<file path="config.mk">
export PLATFORM = asap7
export DESIGN_NAME = fetch_sequencer
export DESIGN_NICKNAME = d
export VERILOG_FILES = /design/src/rtl/fetch_sequencer_pkg.sv /design/src/rtl/fetch_sequencer_sat_counter.sv /design/src/rtl/fetch_sequencer.sv
export SDC_FILE = /design/constraint.sdc
export NUM_CORES = 1
export LEC_CHECK = 0
export CAP_MARGIN = 20
export CORE_MARGIN = 1.5
export CORE_UTILIZATION = 49
export CORNER = BC
export DETAILED_ROUTE_END_ITERATION = 6
export DONT_BUFFER_PORTS = 1
export GPL_TIMING_DRIVEN = 0
export PLACE_DENSITY = 0.69
export REMOVE_ABC_BUFFERS = 1
export SLEW_MARGIN = 20
export SYNTH_ARGS = -nofsm -noshare
export SYNTH_HDL_FRONTEND = slang
export SYNTH_SLANG_ARGS = --single-unit
</file>
<file path="constraint.sdc">
# times in ps, capacitances in fF
create_clock -name clk -period 200 [get_ports clk]
set_input_delay 60 -clock clk [delete_from_list [all_inputs] [get_ports clk]]
set_output_delay 60 -clock clk [all_outputs]
set_load 2 [all_outputs]
</file>
<file path="src/rtl/fetch_sequencer_pkg.sv">
// Shared core definitions: PC/instruction widths, reset vector, fetch FSM
// encoding and branch opcodes used by fetch, decode and the branch unit.
package fetch_sequencer_pkg;

    localparam int PC_W    = 19;
    localparam int INSTR_W = 32;

    localparam logic [PC_W-1:0] RESET_PC = 19'h00000;

    typedef enum logic [1:0] {
        ST_BOOT  = 2'd0,
        ST_FETCH = 2'd1,
        ST_HOLD  = 2'd2,
        ST_DRAIN = 2'd3
    } fetch_state_e;

    // Unconditional jump and the two conditional branch opcodes.
    localparam logic [4:0] OP_JMP  = 5'b01010;
    localparam logic [4:0] OP_BRC0 = 5'b01011;
    localparam logic [4:0] OP_BRC1 = 5'b01100;

    // Word-addressed sequential successor; wraps at the top of the space.
    function automatic logic [PC_W-1:0] pc_next(input logic [PC_W-1:0] pc);
        return pc + {{(PC_W-1){1'b0}}, 1'b1};
    endfunction

endpackage

</file>
<file path="src/rtl/fetch_sequencer_sat_counter.sv">
// Saturating event counter: counts enabled cycles and sticks at all-ones.
module sat_counter #(
    parameter int W = 16
) (
    input  logic         clk,
    input  logic         rst_n,
    input  logic         i_inc,
    output logic [W-1:0] o_count
);

    logic [W-1:0] r_count;

    // Increment on enable unless already saturated
    always_ff @(posedge clk or negedge rst_n) begin
        if (!rst_n) begin
            r_count <= {W{1'b0}};
        end else if (i_inc && (r_count != {W{1'b1}})) begin
            r_count <= r_count + {{(W-1){1'b0}}, 1'b1};
        end else begin
            r_count <= r_count;
        end
    end

    assign o_count = r_count;

endmodule

</file>
<file path="src/rtl/fetch_sequencer.sv">
// Program-counter sequencer and instruction-fetch controller: owns the PC,
// runs the imem req/ack handshake and applies taken-branch redirects from EX.
module fetch_sequencer
    import fetch_sequencer_pkg::*;
#(
    parameter int CNT_W = 16
) (
    input  logic               clk,
    input  logic               rst_n,
    input  logic               stall_i,
    input  logic               br_valid_i,
    input  logic               br_taken_i,
    input  logic [PC_W-1:0]    br_target_i,
    output logic               imem_req_o,
    output logic [PC_W-1:0]    imem_addr_o,
    input  logic               imem_ack_i,
    input  logic [INSTR_W-1:0] imem_rdata_i,
    output logic               if_valid_o,
    output logic [INSTR_W-1:0] if_instr_o,
    output logic [PC_W-1:0]    if_pc_o,
    output logic               flush_o,
    output logic [CNT_W-1:0]   taken_cnt_o
);

    fetch_state_e        r_state;
    logic [PC_W-1:0]     r_pc;
    logic [PC_W-1:0]     r_addr;
    logic                r_req;
    logic                r_valid;
    logic [INSTR_W-1:0]  r_instr;
    logic [PC_W-1:0]     r_if_pc;
    logic                r_flush;

    logic                w_redirect;
    logic                w_out_busy;
    logic                w_req;
    logic                w_accept;

    assign w_redirect = br_valid_i & br_taken_i & (r_state != ST_BOOT);
    assign w_out_busy = r_valid & stall_i;
    // Masking the request while decode holds a live instruction keeps memory
    // from ever returning data into an occupied output register.
    assign w_req      = r_req & ~w_out_busy;
    assign w_accept   = w_req & imem_ack_i;

    // Sequencer FSM together with the PC, request and IF output registers
    always_ff @(posedge clk or negedge rst_n) begin
        if (!rst_n) begin
            r_state <= ST_BOOT;
            r_pc    <= RESET_PC;
            r_addr  <= RESET_PC;
            r_req   <= 1'b0;
            r_valid <= 1'b0;
            r_instr <= {INSTR_W{1'b0}};
            r_if_pc <= {PC_W{1'b0}};
            r_flush <= 1'b0;
        end else begin
            r_flush <= w_redirect;
            if (w_redirect) begin
                // r_pc becomes the pending target; a live unacked request must drain first
                r_valid <= 1'b0;
                r_pc    <= br_target_i;
                r_req   <= 1'b1;
                if (w_req && !imem_ack_i) begin
                    r_state <= ST_DRAIN;
                    r_addr  <= r_addr;
                end else begin
                    r_state <= ST_FETCH;
                    r_addr  <= br_target_i;
                end
            end else begin
                case (r_state)
                    ST_BOOT: begin
                        r_state <= ST_FETCH;
                        r_req   <= 1'b1;
                        r_addr  <= r_pc;
                    end
                    ST_FETCH, ST_HOLD: begin
                        if (w_accept) begin
                            r_state <= ST_FETCH;
                            r_instr <= imem_rdata_i;
                            r_if_pc <= r_addr;
                            r_valid <= 1'b1;
                            r_pc    <= pc_next(r_addr);
                            r_addr  <= pc_next(r_addr);
                        end else if (w_out_busy) begin
                            r_state <= ST_HOLD;
                        end else begin
                            r_state <= ST_FETCH;
                            r_valid <= 1'b0;
                        end
                    end
                    ST_DRAIN: begin
                        if (imem_ack_i) begin
                            r_state <= ST_FETCH;
                            r_addr  <= r_pc;
                        end else begin
                            r_state <= ST_DRAIN;
                        end
                    end
                    default: begin
                        r_state <= ST_BOOT;
                        r_req   <= 1'b0;
                        r_valid <= 1'b0;
                        r_pc    <= RESET_PC;
                        r_addr  <= RESET_PC;
                    end
                endcase
            end
        end
    end

    sat_counter #(
        .W(CNT_W)
    ) u_taken_cnt (
        .clk     (clk),
        .rst_n   (rst_n),
        .i_inc   (w_redirect),
        .o_count (taken_cnt_o)
    );

    assign imem_req_o  = w_req;
    assign imem_addr_o = r_addr;
    assign if_valid_o  = r_valid;
    assign if_instr_o  = r_instr;
    assign if_pc_o     = r_if_pc;
    assign flush_o     = r_flush;

endmodule

</file>
<file path="asap7_excerpts/config.mk">
# From asap7/config.mk (excerpt)
# The design's config.mk overrides what is set with ?=.
export DONT_USE_CELLS          = *x1p*_ASAP7* *xp*_ASAP7*
export DONT_USE_CELLS          += SDF* ICG*
export IO_PLACER_H             ?= M4
export IO_PLACER_V             ?= M5
export MIN_ROUTING_LAYER       ?= M2
export MIN_CLK_ROUTING_LAYER   ?= M4
export MAX_ROUTING_LAYER       ?= M7
</file>
<file path="asap7_excerpts/tech.lef">
# From asap7/lef/asap7_tech_1x_201209.lef (excerpt)
LAYER M2
  TYPE ROUTING ;
  DIRECTION HORIZONTAL ;
  WIDTH 0.018 ;
  PITCH 0.045 0.036 ;
END M2
LAYER M3
  TYPE ROUTING ;
  DIRECTION VERTICAL ;
  PITCH 0.036 ;
  WIDTH 0.018 ;
END M3
LAYER M4
  TYPE ROUTING ;
  DIRECTION HORIZONTAL ;
  PITCH 0.048 ;
  WIDTH 0.024 ;
END M4
LAYER M5
  TYPE ROUTING ;
  DIRECTION VERTICAL ;
  PITCH 0.048 ;
  WIDTH 0.024 ;
END M5
LAYER M6
  TYPE ROUTING ;
  DIRECTION HORIZONTAL ;
  PITCH 0.064 ;
  WIDTH 0.032 ;
END M6
LAYER M7
  TYPE ROUTING ;
  DIRECTION VERTICAL ;
  PITCH 0.064 ;
  WIDTH 0.032 ;
  TYPE ROUTING ;
  DIRECTION VERTICAL ;
END M7
# From asap7/lef/asap7sc7p5t_28_R_1x_220121a.lef (excerpt)
SITE asap7sc7p5t
  CLASS CORE ;
  SIZE 0.054 BY 0.270 ;
END asap7sc7p5t
</file>
<file path="asap7_excerpts/setRC.tcl">
# From asap7/setRC.tcl (excerpt)
# kohm/um and fF/um, for estimates until the routed wires are extracted.
set_layer_rc -layer M2 -resistance 4.62311E-02 -capacitance 1.84542E-01
set_layer_rc -layer M3 -resistance 3.63251E-02 -capacitance 1.53955E-01
set_layer_rc -layer M4 -resistance 2.03083E-02 -capacitance 1.89434E-01
set_layer_rc -layer M5 -resistance 1.93005E-02 -capacitance 1.71593E-01
set_layer_rc -layer M6 -resistance 1.18619E-02 -capacitance 1.76146E-01
set_layer_rc -layer M7 -resistance 1.25311E-02 -capacitance 1.47030E-01
set_wire_rc -signal -resistance 3.23151E-02 -capacitance 1.73323E-01
set_wire_rc -clock -resistance 5.13971E-02 -capacitance 1.44549E-01
</file>
<file path="asap7_excerpts/cells.lib">
/* Parts of the Liberty data used for synthesis and timing (excerpt, values as in the source).
   Cells: for some kinds of gate, the type with the most total area after synthesis of run 1. It
   also covers part of the worst setup path after layout of run 1. Delay tables are given for some
   arcs of that path. Further tables are examples, with their first few index points only. Units and
   nominal conditions, the same in each file, are given once. Other cells, attributes and tables are
   omitted. */
/* asap7/lib/NLDM/asap7sc7p5t_AO_RVT_FF_nldm_211120.lib.gz */
library (asap7sc7p5t_AO_RVT_FF_nldm_211120) {
  delay_model : table_lookup;
  capacitive_load_unit (1,ff);
  leakage_power_unit : "1pW";
  time_unit : "1ps";
  voltage_unit : "1V";
  nom_temperature : 0;
  nom_voltage : 0.77;
  operating_conditions (PVT_0P77V_0C) {
    process : 1;
    temperature : 0;
    voltage : 0.77;
  }
  power_lut_template (power_template_7x7_x1) {
    variable_1 : input_transition_time;
    variable_2 : total_output_net_capacitance;
  }
  cell (AO21x1_ASAP7_75t_R) {
    area : 0.08748;
    leakage_power () {
      value : 82.0151;
    }
    pin (Y) {
      direction : output;
      function : "(A1 * A2) + (B)";
      max_capacitance : 46.08;
      internal_power () {
        related_pin : "B";
        when : "(!A1 * !A2)";
        rise_power (power_template_7x7_x1) {
          index_1 ("5, 10");
          index_2 ("0.72, 1.44");
          values ( \
            "0.124563, 0.130423", \
            "0.118582, 0.123404" \
          );
        }
      }
    }
    pin (A1) {
      direction : input;
      capacitance : 0.620008;
    }
    pin (A2) {
      direction : input;
      capacitance : 0.634173;
    }
    pin (B) {
      direction : input;
      capacitance : 0.634463;
    }
  }
}
/* asap7/lib/NLDM/asap7sc7p5t_INVBUF_RVT_FF_nldm_220122.lib.gz */
library (asap7sc7p5t_INVBUF_RVT_FF_nldm_211120) {
  cell (INVx1_ASAP7_75t_R) {
    area : 0.04374;
    leakage_power () {
      value : 32.6162;
    }
    pin (Y) {
      direction : output;
      function : "!A";
      max_capacitance : 46.08;
    }
    pin (A) {
      direction : input;
      capacitance : 0.683716;
    }
  }
}
/* asap7/lib/NLDM/asap7sc7p5t_SIMPLE_RVT_FF_nldm_211120.lib.gz */
library (asap7sc7p5t_SIMPLE_RVT_FF_nldm_250407) {
  lu_table_template (delay_template_7x7) {
    variable_1 : input_net_transition;
    variable_2 : total_output_net_capacitance;
  }
  cell (AND3x1_ASAP7_75t_R) {
    area : 0.08748;
    pin (Y) {
      direction : output;
      function : "(A * B * C)";
      max_capacitance : 46.08;
      timing () {
        related_pin : "C";
        timing_sense : positive_unate;
        timing_type : combinational;
        cell_rise (delay_template_7x7) {
          index_1 ("5, 10, 20, 40, 80, 160, 320");
          index_2 ("0.72, 1.44, 2.88, 5.76, 11.52, 23.04, 46.08");
          values ( \
            "17.1344, 19.7394, 24.1915, 32.1907, 47.435, 77.6336, 137.918", \
            "17.804, 20.4043, 24.8589, 32.8505, 48.1122, 78.3154, 138.603", \
            "19.0026, 21.6116, 26.0782, 34.0846, 49.3432, 79.5548, 139.834", \
            "20.7297, 23.4116, 27.9541, 36.0842, 51.4143, 81.6178, 141.896", \
            "23.4045, 26.1564, 30.7353, 38.9204, 54.353, 84.6764, 144.965", \
            "27.0181, 29.9648, 34.7576, 43.1155, 58.604, 88.9535, 149.403", \
            "31.4445, 34.7351, 39.9432, 48.6956, 64.5387, 95.1238, 155.654" \
          );
        }
      }
    }
    pin (A) {
      direction : input;
      capacitance : 0.653322;
    }
    pin (B) {
      direction : input;
      capacitance : 0.612447;
    }
    pin (C) {
      direction : input;
      capacitance : 0.645417;
    }
  }
  cell (OR5x2_ASAP7_75t_R) {
    area : 0.13122;
    pin (Y) {
      direction : output;
      function : "(A) + (B) + (C) + (D) + (E)";
      max_capacitance : 92.16;
      timing () {
        related_pin : "D";
        timing_sense : positive_unate;
        timing_type : combinational;
        cell_fall (delay_template_7x7) {
          index_1 ("5, 10, 20, 40, 80, 160, 320");
          index_2 ("1.44, 2.88, 5.76, 11.52, 23.04, 46.08, 92.16");
          values ( \
            "38.2493, 41.8327, 47.5562, 56.7978, 72.3938, 100.468, 154.432", \
            "39.2155, 42.8022, 48.5231, 57.7645, 73.332, 101.43, 155.408", \
            "40.8658, 44.4456, 50.171, 59.4132, 74.9907, 103.089, 157.067", \
            "43.7993, 47.3673, 53.0912, 62.3379, 77.9038, 106.011, 159.982", \
            "48.2114, 51.8557, 57.7138, 67.0697, 82.8263, 111.019, 164.975", \
            "55.3153, 59.1261, 65.1318, 74.7243, 90.7637, 119.141, 173.311", \
            "67.7829, 71.8573, 78.2082, 88.2303, 104.644, 133.37, 187.671" \
          );
        }
      }
    }
    pin (A) {
      direction : input;
      capacitance : 0.567263;
    }
    pin (B) {
      direction : input;
      capacitance : 0.522543;
    }
    pin (C) {
      direction : input;
      capacitance : 0.520554;
    }
    pin (D) {
      direction : input;
      capacitance : 0.52043;
    }
    pin (E) {
      direction : input;
      capacitance : 0.562403;
    }
  }
}
/* asap7/lib/NLDM/asap7sc7p5t_SEQ_RVT_FF_nldm_220123.lib */
library (asap7sc7p5t_SEQ_RVT_FF_nldm_220123) {
  power_lut_template (passive_power_template_7x1) {
    variable_1 : input_transition_time;
  }
  cell (DFFASRHQNx1_ASAP7_75t_R) {
    area : 0.37908;
    leakage_power () {
      value : 190.671;
    }
    pin (QN) {
      direction : output;
      function : "IQN";
      max_capacitance : 46.08;
    }
    pin (CLK) {
      direction : input;
      capacitance : 0.503152;
      internal_power () {
        when : "(!D * !RESETN * !SETN * !QN)";
        rise_power (passive_power_template_7x1) {
          index_1 ("5, 10, 20");
          values ( \
            "0.3345, 0.32966, 0.324972" \
          );
        }
      }
    }
    pin (D) {
      direction : input;
      capacitance : 0.623429;
    }
    pin (RESETN) {
      direction : input;
      capacitance : 0.802909;
    }
    pin (SETN) {
      direction : input;
      capacitance : 1.16446;
    }
    ff (IQN,IQNN) {
      clear : "!SETN";
      clocked_on : "CLK";
      next_state : "!D";
      preset : "!RESETN";
    }
  }
}
</file>
; The excerpt's cells in the synthesized netlist of run 1
[synth_cell_usage]
columns = cell, count, total_area_um2
row1 = DFFASRHQNx1, 110, 41.699
row2 = AO21x1, 71, 6.211
row3 = INVx1, 111, 4.855
row4 = AND3x1, 48, 4.199
row5 = other types (37), 272, 30.516
row6 = total, 612, 87.480

; Cell delays on the worst setup path of the routed design of run 1
; With extracted wires. A load is pins plus wire; the timer also models wire resistance, so a delay can differ from the table's value at that load.
[layout_launch]
kind = reg2reg
launch_clk_at_ps = 50.5
[layout_path_arcs]
columns = cell, pins, edges, input_wire_delay_ps, in_slew_ps, output_load_fF, cell_delay_ps
row1 = DFFASRHQNx1, CLK to QN, rise to fall, 0.0, 23.9, 3.98, 55.4
row2 = OR5x2, D to Y, fall to fall, 0.3, 33.5, 5.63, 51.4
row3 = BUFx6f, A to Y, fall to fall, 0.8, 26.4, 4.54, 18.6
row4 = OR3x2, B to Y, fall to fall, 0.6, 8.5, 4.86, 30.5
row5 = OAI21x1, A2 to Y, fall to rise, 0.3, 20.3, 2.02, 14.4
row6 = AND3x1, C to Y, rise to rise, 0.3, 24.8, 0.76, 19.6
row7 = OA22x2, B1 to Y, rise to rise, 0.1, 9.5, 0.73, 16.5
[layout_capture]
t_arrival_ps = 259.2
t_required_ps = 238.5
path_slack_ps = -20.8

==> results of run 1 <==
kinds of logic after synthesis:
logic type                Yosys count  synth area share (%)
buffers and inverters             151                 9.133
DFF                               110                 47.67
other                               1               0.05000
AOI/OAI and AO/OA                 188                 24.25
xor gates and xnor gates           20                 3.733
and+or+nand+nor                   142                 15.17
synthesized netlist by cell type (2+ instances only):
| cell | n |
|---|---|
| INVx1 | 111 |
| DFFASRHQNx1 | 110 |
| AO21x1 | 71 |
| AND3x1 | 48 |
| OA21x2 | 41 |
| BUFx2 | 35 |
| OR3x1 | 24 |
| NAND2x1 | 17 |
| XNOR2x2 | 14 |
| OAI21x1 | 13 |
| NOR2x1 | 12 |
| OA211x2 | 12 |
| AND2x2 | 11 |
| OR2x2 | 10 |
| OAI22x1 | 8 |
| OR4x1 | 8 |
| AO221x1 | 6 |
| AOI22x1 | 6 |
| OA222x2 | 6 |
| AO22x1 | 5 |
| AOI21x1 | 5 |
| XNOR2x1 | 4 |
| AO222x2 | 3 |
| BUFx6f | 3 |
| OA22x2 | 3 |
| OA31x2 | 3 |
| AND4x1 | 2 |
| AO22x2 | 2 |
| AOI221x1 | 2 |
| NAND3x1 | 2 |
| NOR3x1 | 2 |
| OR3x2 | 2 |
| OR5x1 | 2 |
| XOR2x2 | 2 |
report_power, final:
part | leakage [nW] | internal (mW) | switching [mW]
Combinational | 41.4 | 1.22 | 1.34
Sequential | 12.9 | 1.36 | 0.223
Clock | 1.52 | 0.211 | 0.285
registers in the layout, indices dropped and copies added (netlist names):
signal and cells:
flush_o 1, if_instr_o 32, if_pc_o 19, if_valid_o 1
imem_addr_o 19, r_pc 19, r_req 1, r_state 2
u_taken_cnt.o_count 16
path summary, 6_finish.rpt:
check,start,to,cells past startpoint
hold reg to reg,r_pc[5]$_DFFE_PN0P_,r_pc[5]$_DFFE_PN0P_,1
hold / removal,br_target_i[0],r_pc[0]$_DFFE_PN0P_,2
setup reg to reg,imem_addr_o[4]$_DFFE_PN0P_,r_pc[9]$_DFFE_PN0P_,6
min in group asynchronous,rst_n,if_instr_o[31]$_DFFE_PN0P_,1
max in group asynchronous,rst_n,u_taken_cnt.o_count[12]$_DFFE_PN0P_,1
setup / recovery,imem_addr_o[4]$_DFFE_PN0P_,r_pc[9]$_DFFE_PN0P_,6
area by class of cell:
cell class | count | area (µm²)
Sequential cell | 110 | 41.70
Inverter | 112 | 5.132
Fill cell | 869 | 69.75
Tap cell | 98 | 2.858
Timing Repair Buffer | 86 | 9.142
Tie cell | 110 | 4.811
Timing Repair inverter | 1 | 0.08748
Clock buffer | 12 | 1.560
Clock inverter | 4 | 0.3208
Multi-Input combinational cell | 367 | 41.10
stage by stage:
step	area [µm²]	cells	power, mW	utilization, %	setup slack (ps)
after floorplan	89.17	682	3.390	-	-180.0
after global placement	92.03	780	3.610	52.15	-256.9
after detailed placement	92.09	780	3.646	52.19	-261.3
after CTS	103.0	872	4.421	58.37	-20.63
after global routing	106.7	900	4.763	60.47	-22.93
final	106.7	900	4.634	60.47	-20.77
per-layer routing:
metal  wire (µm)  share of wire [%]
M2           801                 33
M3          1130                 47
M4           380                 16
M5           110                4.5
M6             0                  0
M7             0                  0
timing repair:
action	CTS	global route
pin swaps	51	19
endpoints found under the hold margin	111	0
endpoints found under the setup margin	110	97
setup buffers	61	23
gates cloned	13	5
hold buffers	2	0
==> run_results.csv, run 1 <==
group,metric,value,unit
status,outcome,"finished, violations left",
status,failed_checks,"setup timing",
clock_network,cts.htree.levels,3,
grt,grt_pass1_wl,3381,µm
logic_synthesis,synth_area_leader_cell,"DFFASRHQNx1",
worst_hold_path,hold_path_class,"in -> reg",
sta,rsz0062_at_grt,"true",
finish,antenna_cells,0,
logic_synthesis,synth_cell_types,41,
sta,setup_viol,52,
route,routed_wl,2423,µm
logic_synthesis,avgSynthCellArea,0.1429,µm²
clock_network,cts.reportedPaths.clkPinSlew,24,ps
worst_setup_path,critPathTopFamily,"simple AND/OR/NAND/NOR gates",
finish,synthToLayoutAreaGrowth,21.98,%
logic_synthesis,yosys_warnings,1,
worst_setup_path,path_buf_inv,1,
route,vias,7019,
flow_run,maxCapViolations,0,
logic_synthesis,synthTopCellsByArea,"DFFASRHQNx1, AO21x1, INVx1",
grt,grt-busiest-layer,"M2",
clock_network,cts_tree,"done",
floorplan,start_util,49.57,%
route,via_per_inst,7.799,
grt,grt.total_usage,10.13,%
sta,hold_viol,0,
sta,tightest_slew,213.1,ps
sta,setup_tns,-391.7,ps
grt,use_m4,4.060,%
route,drc,0,
grt,grt_max_degree,111,
clock_network,cts_sinks,110,
logic_synthesis,ys_seq_elements,110,
sta,fin_skew,4.777,ps
grt,grt_util_m3,20.07,%
sta,whs,5.413,ps
worst_setup_path,path_max_fanout,5,
route,drt_iter0_markers,176,
sta,max-slew-margin-rel,33.42,%
finish,finalNetCount,854,
worst_setup_path,max_stage_delay,55,ps
sta,setup_slack,-20.77,ps
logic_synthesis,yosysSeqAreaShare,47.67,%
power,power_density,43420,mW/mm²
logic_synthesis,postSynth.asyncResetShare,100.0,%
clock_network,cts_made_buffers,9,
floorplan,dieWidth,16.36,µm
worst_setup_path,start_kind,"flip-flop",
clock_network,root_buffer,"BUFx4",
grt,grt-ovfl-total,0,
sta,drv_slew,0,
sta,period_share,110.4,%
sta,fmax,4530,MHz
worst_setup_path,reg2reg_slack,-21,ps
clock_network,clk_latency,52,ps
worst_setup_path,slowest_stage,"DFFASRHQNx1",
floorplan,num_rows,49,
worst_setup_path,end_kind,"flip-flop",
power,leakage,55.92,nW
clock_network,cts_buffer_depth,2,
worst_setup_path,worstPathCellList,"OR5x2 -> BUFx6f -> OR3x2 -> OAI21x1 -> AND3x1 -> OA22x2",
logic_synthesis,netlist_instances,612,
worst_setup_path,critPathKind,"reg -> reg",
worst_setup_path,arrival,259,ps
floorplan,die_area,267.7,µm²
placed_design,place_congestion,0.5445,
floorplan,core-area,176.5,µm²
grt,grt_pass1_vias,6012,
route,first_pass_iters,4,
placed_design,dp_hpwl,1327,µm
sta,min_period,220.8,ps
floorplan,ios,146,
worst_setup_path,required,238,ps
power,peakVddDrop,9873,µV
logic_synthesis,synth_top_area_share,47.67,%
placed_design,io_buffers,0,
logic_synthesis,synth.cell_area,87.48,µm²
route,ant_nets,0,
route,wl_per_cell,2.692,µm
floorplan,die_y,16.36,µm
grt,gr-usage-m2,22.60,%
logic_synthesis,synth_flop_cell,"DFFASRHQNx1",
finish,drive_gt1_share,31.67,%
finish,final_cell_mix,"DFFASRHQNx1, TIEHIx1, INVx1",
(Power assumes the default switching activity.)
==> run 2, diff against run 1 <==
--- a/config.mk
+++ b/config.mk
@@ -12,7 +12,7 @@
 export DETAILED_ROUTE_END_ITERATION = 6
 export DONT_BUFFER_PORTS = 1
 export GPL_TIMING_DRIVEN = 0
-export PLACE_DENSITY = 0.69
+export PLACE_DENSITY = 0.66
 export REMOVE_ABC_BUFFERS = 1
 export SLEW_MARGIN = 20
 export SYNTH_ARGS = -nofsm -noshare
==> constraint.sdc (replaced) <==
# times in ps, capacitances in fF
create_clock -name clk -period 270 [get_ports clk]
set_input_delay 81 -clock clk [delete_from_list [all_inputs] [get_ports clk]]
set_output_delay 81 -clock clk [all_outputs]
set_load 2 [all_outputs]
==> run 2 against run 1 <==
  * Largest cell class unchanged
  * Largest power group unchanged
  * Die area unchanged
  * Setup slack better by 28 ps
  * Wire length decreased by 13%
  * The flow now finishes without violations
  * Register-to-register slack improved by 28 ps
  * First-iteration DRC count shrank 19%
  * Clock power is 36% lower
  * Cell count down 10%
==> run_results.csv, run 2 (synthesis results as in run 1) <==
group,metric,value,unit
finish,utilization,54.36,%
power,p_seq_share,38.9,%
placed_design,dp_hpwl,1314,µm
sta,tightest_slew,136.6,ps
finish,antenna_cells,0,
worst_setup_path,required,306,ps
placed_design,dpl_worst_slack,-207.9,ps
sta,period_share,97.42,%
sta,drv_slew,0,
worst_hold_path,hold_path_class,"in -> async",
clock_network,cts_tree,"done",
power,power_density,31950,mW/mm²
clock_network,cts.htree.levels,3,
placed_design,place_congestion,0.5301,
clock_network,cts_buffer_depth,2,
route,wl_per_cell,2.607,µm
placed_design,io_buffers,0,
power,switching_share,40.14,%
power,pwr-share-clk,10.3,%
finish,synthToLayoutAreaGrowth,9.650,%
sta,max-slew-margin-rel,57.32,%
sta,setup_slack,6.955,ps
floorplan,dieWidth,16.36,µm
route,drc,0,
route,routed_wl,2112,µm
grt,grt.total_usage,9.275,%
floorplan,core-area,176.5,µm²
route,via_per_inst,7.742,
power,peakVddDrop,6654,µV
clock_network,root_buffer,"BUFx4",
finish,largest_reg_flops,32,
power,power.total,3.065,mW
finish,finalNetCount,766,
power,p_sw,1.230,mW
route,first_pass_iters,4,
grt,grt_pass1_wl,3105,µm
finish,layout_commonest_cell,"INVx1",
power,p_comb_share,50.8,%
grt,grt_pass1_vias,5456,
worst_setup_path,critPathKind,"reg -> reg",
floorplan,die_area,267.7,µm²
floorplan,num_rows,49,
clock_network,hold_buffers,0,
floorplan,start_util,49.57,%
worst_setup_path,arrival,299,ps
sta,hold_viol,0,
clock_network,cts_sinks,110,
grt,grt-ovfl-total,0,
sta,fin_skew,4.294,ps
flow_run,maxCapViolations,0,
sta,setup_viol,0,
clock_network,cts_made_buffers,9,
route,drt_iter0_markers,143,
power,p_int,1.835,mW
clock_network,cts.reportedPaths.clkPinSlew,23,ps
status,outcome,"completed",
finish,final_cell_mix,"INVx1, DFFASRHQNx1, TIEHIx1",
power,leakage,43.12,nW
route,ant_nets,0,
worst_setup_path,path_max_fanout,36,
sta,rsz0062_at_grt,"false",
worst_setup_path,start_kind,"flip-flop",
clock_network,clk_latency,51,ps
floorplan,ios,146,
route,vias,6271,
finish,drive_gt1_share,20.79,%
sta,fmax,3802,MHz
worst_setup_path,end_kind,"flip-flop",
grt,grt_max_degree,111,
floorplan,die_y,16.36,µm
sta,min_period,263.0,ps
-- run 2: cell count changes in the layout (fill, tap and decap cells not counted), sizes merged --
cell,change
AND2,-6
BUF,-74
INV,-4
NAND2,-2
OA21,-2
OA211,-1
OR2,-1
-- run 2: power by group through the flow --
| stage | logic [mW] | clock network, mW | registers, mW |
|---|---|---|---|
| after CTS | 1.53 | 0.323 | 1.19 |
| after floorplan | 1.32 | 0 | 1.19 |
| after global routing | 1.63 | 0.336 | 1.20 |
| final | 1.56 | 0.317 | 1.19 |
| after detailed placement | 1.49 | 0 | 1.21 |
| after global placement | 1.47 | 0 | 1.20 |
-- run 2: timing repair --
action,in CTS,in global routing
setup buffers,3,8
endpoints found under the setup margin,88,37
endpoints found under the hold margin,0,0
resized for setup,13,0
cloned,5,0
pin swaps,4,5
-- run 2: worst paths after layout --
check,slack [ps],cells after the start,start,to
max,7,7,r_state[0]$_DFF_PN0_,imem_addr_o[16]$_DFFE_PN0P_
min,14,0,rst_n,if_instr_o[18]$_DFFE_PN0P_
max reg2reg,7,7,r_state[0]$_DFF_PN0_,imem_addr_o[16]$_DFFE_PN0P_
min reg2reg,40,1,r_pc[5]$_DFFE_PN0P_,r_pc[5]$_DFFE_PN0P_
max in group asynchronous,216,0,rst_n,u_taken_cnt.o_count[3]$_DFFE_PN0P_
min in group clk,23,1,imem_ack_i,r_state[1]$_DFF_PN0_
-- run 2: worst max-delay path: stages (launching register included) --
cell         delay, ps
DFFASRHQNx1         55
AND2x2              33
OR2x6               34
INVx5               28
AO21x2              34
BUFx3               21
OA222x2             24
AOI22x1             10
-- run 2: final cells by class --
cell class                 instances  area [µm²]
fill                             965       80.54
sequential                       110       41.70
multi-input combinational        355       38.74
inverter                         112       4.957
tie                              110       4.811
tap                               98       2.858
clock buffer                      13       1.414
timing repair buffer              11       1.371
clock inverter                     1     0.07290
-- run 2: layer usage --
metal | track usage (%) | part of all wire, % | vias to the layer above | wire length (µm)
M7 | 0 | 0 | - | 0
M6 | 0 | 0 | 0 | 0
M5 | 3.046 | 4.7 | 0 | 100
M3 | 17.81 | 45 | 536 | 960
M1 | - | - | 2152 | -
M2 | 21.23 | 35 | 3493 | 743
M4 | 3.604 | 15 | 90 | 308
-- run 2: per-stage QoR --
stage	cell area (µm²)	TNS [ps]	std cells	hold slack (ps)
2_1_floorplan	89.17	-6517	682	37.17
3_3_place_gp	92.03	-12217	780	38.19
3_5_place_dp	92.09	-9367	780	39.39
4_1_cts	94.93	0	802	11.89
5_1_grt	95.92	0	810	8.294
6_report	95.92	0	810	14.37
==> run 3, diff against run 2 <==
--- a/config.mk
+++ b/config.mk
@@ -6,6 +6,7 @@
 export NUM_CORES = 1
 export LEC_CHECK = 0
 export CAP_MARGIN = 20
+export CORE_ASPECT_RATIO = 0.9
 export CORE_MARGIN = 1.5
 export CORE_UTILIZATION = 49
 export CORNER = BC
@@ -18,3 +19,4 @@
 export SYNTH_ARGS = -nofsm -noshare
 export SYNTH_HDL_FRONTEND = slang
 export SYNTH_SLANG_ARGS = --single-unit
+export TNS_END_PERCENT = 5
==> run 3 against run 2 <==
  * Combinational power barely moved
  * Cell count decreased by 0.99%
  * Critical endpoint is now imem_addr_o[11]$_DFFE_PN0P_
  * Largest cell class unchanged
  * Design area decreased by 0.53%
  * Via count down 1.1%
  * Utilization is 0.36 points higher
  * Clock skew decreased by 0.40 ps
==> run_results.csv, run 3 (synthesis results as in run 1) <==
group,metric,value,unit
power,power_density,31980,mW/mm²
worst_setup_path,path_max_fanout,36,
finish,drive_gt1_share,20.56,%
power,p_int,1.817,mW
placed_design,place_congestion,0.5415,
worst_setup_path,max_stage_delay,55,ps
finish,finalNetCount,762,
finish,final_cells,802,
clock_network,cts.reportedPaths.clkPinSlew,23,ps
clock_network,cts_sinks,110,
worst_hold_path,hold_path_class,"in -> async",
sta,min_period,267.6,ps
finish,largest_reg_flops,32,
power,leakage,42.81,nW
power,p_seq_share,39.0,%
grt,grt_pass1_vias,5459,
sta,whs,10.02,ps
worst_setup_path,worstPathCellList,"AND2x2 -> OR2x6 -> INVx6 -> AO21x2 -> BUFx6f -> OA222x2 -> AOI22x1",
floorplan,die_y,15.68,µm
sta,fmax,3737,MHz
clock_network,root_buffer,"BUFx4",
clock_network,cts_tree,"done",
route,routed_wl,2102,µm
route,ant_nets,0,
clock_network,clk_latency,51,ps
finish,layout_commonest_cell,"INVx1",
power,p_comb_share,50.6,%
route,wl_per_cell,2.621,µm
finish,utilization,54.72,%
worst_setup_path,critPathKind,"reg -> reg",
power,peakVddDrop,6328,µV
status,outcome,"completed",
sta,setup_slack,2.404,ps
route,drt_iter0_markers,147,
flow_run,maxCapViolations,0,
floorplan,start_util,50.17,%
floorplan,core-area,174.4,µm²
finish,final_cell_mix,"INVx1, DFFASRHQNx1, TIEHIx1",
grt,grt_pass1_wl,3039,µm
clock_network,cts_buffer_depth,2,
sta,setup_viol,0,
clock_network,cts.htree.levels,3,
sta,period_share,99.11,%
placed_design,dp.cells,774,
worst_setup_path,start_kind,"flip-flop",
worst_setup_path,end_kind,"flip-flop",
floorplan,dieWidth,17.08,µm
sta,fin_skew,3.895,ps
sta,drv_slew,0,
worst_setup_path,slowest_stage,"DFFASRHQNx1",
floorplan,num_rows,46,
sta,tightest_slew,161.0,ps
power,switching_share,40.45,%
placed_design,io_buffers,0,
sta,hold_viol,0,
floorplan,ios,146,
grt,grt.total_usage,9.023,%
power,pwr-share-clk,10.4,%
sta,max-slew-margin-rel,49.68,%
clock_network,cts_made_buffers,9,
floorplan,die_area,267.8,µm²
finish,synthToLayoutAreaGrowth,9.067,%
route,first_pass_iters,4,
power,power.total,3.051,mW
grt,grt-ovfl-total,0,
sta,rsz0062_at_grt,"false",
placed_design,dp_hpwl,1319,µm
route,via_per_inst,7.737,
worst_setup_path,arrival,305,ps
grt,grt_max_degree,111,
route,drc,0,
route,vias,6205,
worst_setup_path,required,308,ps
clock_network,hold_buffers,0,
power,p_sw,1.234,mW
finish,antenna_cells,0,
placed_design,dpl_worst_slack,-206.8,ps
==> run 3: changes by cell type in the layout (fill, tap and decap cells not counted), sizes merged <==
cell and change:
BUF -4, INV +2
==> run 3: stage by stage <==
step           setup TNS [ps]  instance area [µm²]
5_1_grt                     0                95.41
4_1_cts                -67.24                94.70
3_3_place_gp           -12105                91.85
3_5_place_dp            -9219                91.91
2_1_floorplan           -6517                89.17
6_report                    0                95.41
==> run 3: worst paths after layout <==
| kind | slack (ps) | startpoint | endpoint | depth (start not counted) |
|---|---|---|---|---|
| worst min register to register | 41 | r_pc[5]$_DFFE_PN0P_ | r_pc[5]$_DFFE_PN0P_ | 1 |
| min in group clk | 21 | imem_ack_i | r_state[1]$_DFF_PN0_ | 1 |
| max in group asynchronous | 210 | rst_n | if_pc_o[15]$_DFFE_PN0P_ | 0 |
| worst max-delay path | 2 | r_state[0]$_DFF_PN0_ | imem_addr_o[11]$_DFFE_PN0P_ | 7 |
| worst max register to register | 2 | r_state[0]$_DFF_PN0_ | imem_addr_o[11]$_DFFE_PN0P_ | 7 |
| worst min-delay path | 10 | rst_n | if_instr_o[10]$_DFFE_PN0P_ | 0 |
==> run 3: final cells by class <==
class | instances | area, µm²
Inverter | 112 | 4.972
Fill cell | 910 | 78.97
Sequential cell | 110 | 41.70
Multi-Input combinational cell | 355 | 38.80
Tap cell | 92 | 2.683
Clock inverter | 3 | 0.2333
Clock buffer | 13 | 1.312
Tie cell | 110 | 4.811
Timing Repair Buffer | 7 | 0.9040
==> run 3: worst max-delay path, delay by kind of cell (launching register included) <==
kind	cells	cell delay [ps]
AOI/OAI and AO/OA	3	70
and+or+nand+nor	2	65
DFF	1	55
buffers and inverters	2	44
==> run 3: per-layer routing <==
layer	routed length (µm)	up-vias	global-route usage (%)
M1	-	2146	-
M2	746	3424	20.20
M3	926	533	16.97
M4	321	100	4.370
M5	107	2	2.975
M6	0	0	0
M7	0	-	0
==> run 3: power by group through the flow <==
stage / Clock, mW / Combinational [mW] / Sequential [mW]
2_1_floorplan: 0 / 1.32 / 1.19
3_3_place_gp: 0 / 1.48 / 1.20
3_5_place_dp: 0 / 1.49 / 1.21
4_1_cts: 0.324 / 1.53 / 1.19
5_1_grt: 0.340 / 1.61 / 1.21
6_report: 0.318 / 1.54 / 1.19
==> run 3: repair_timing <==
item	4_1_cts	5_1_grt
endpoints found under the setup margin	88	64
setup buffers	4	3
cloned	3	2
resized for setup	13	2
hold endpoints to repair	0	0
pin swaps	25	4
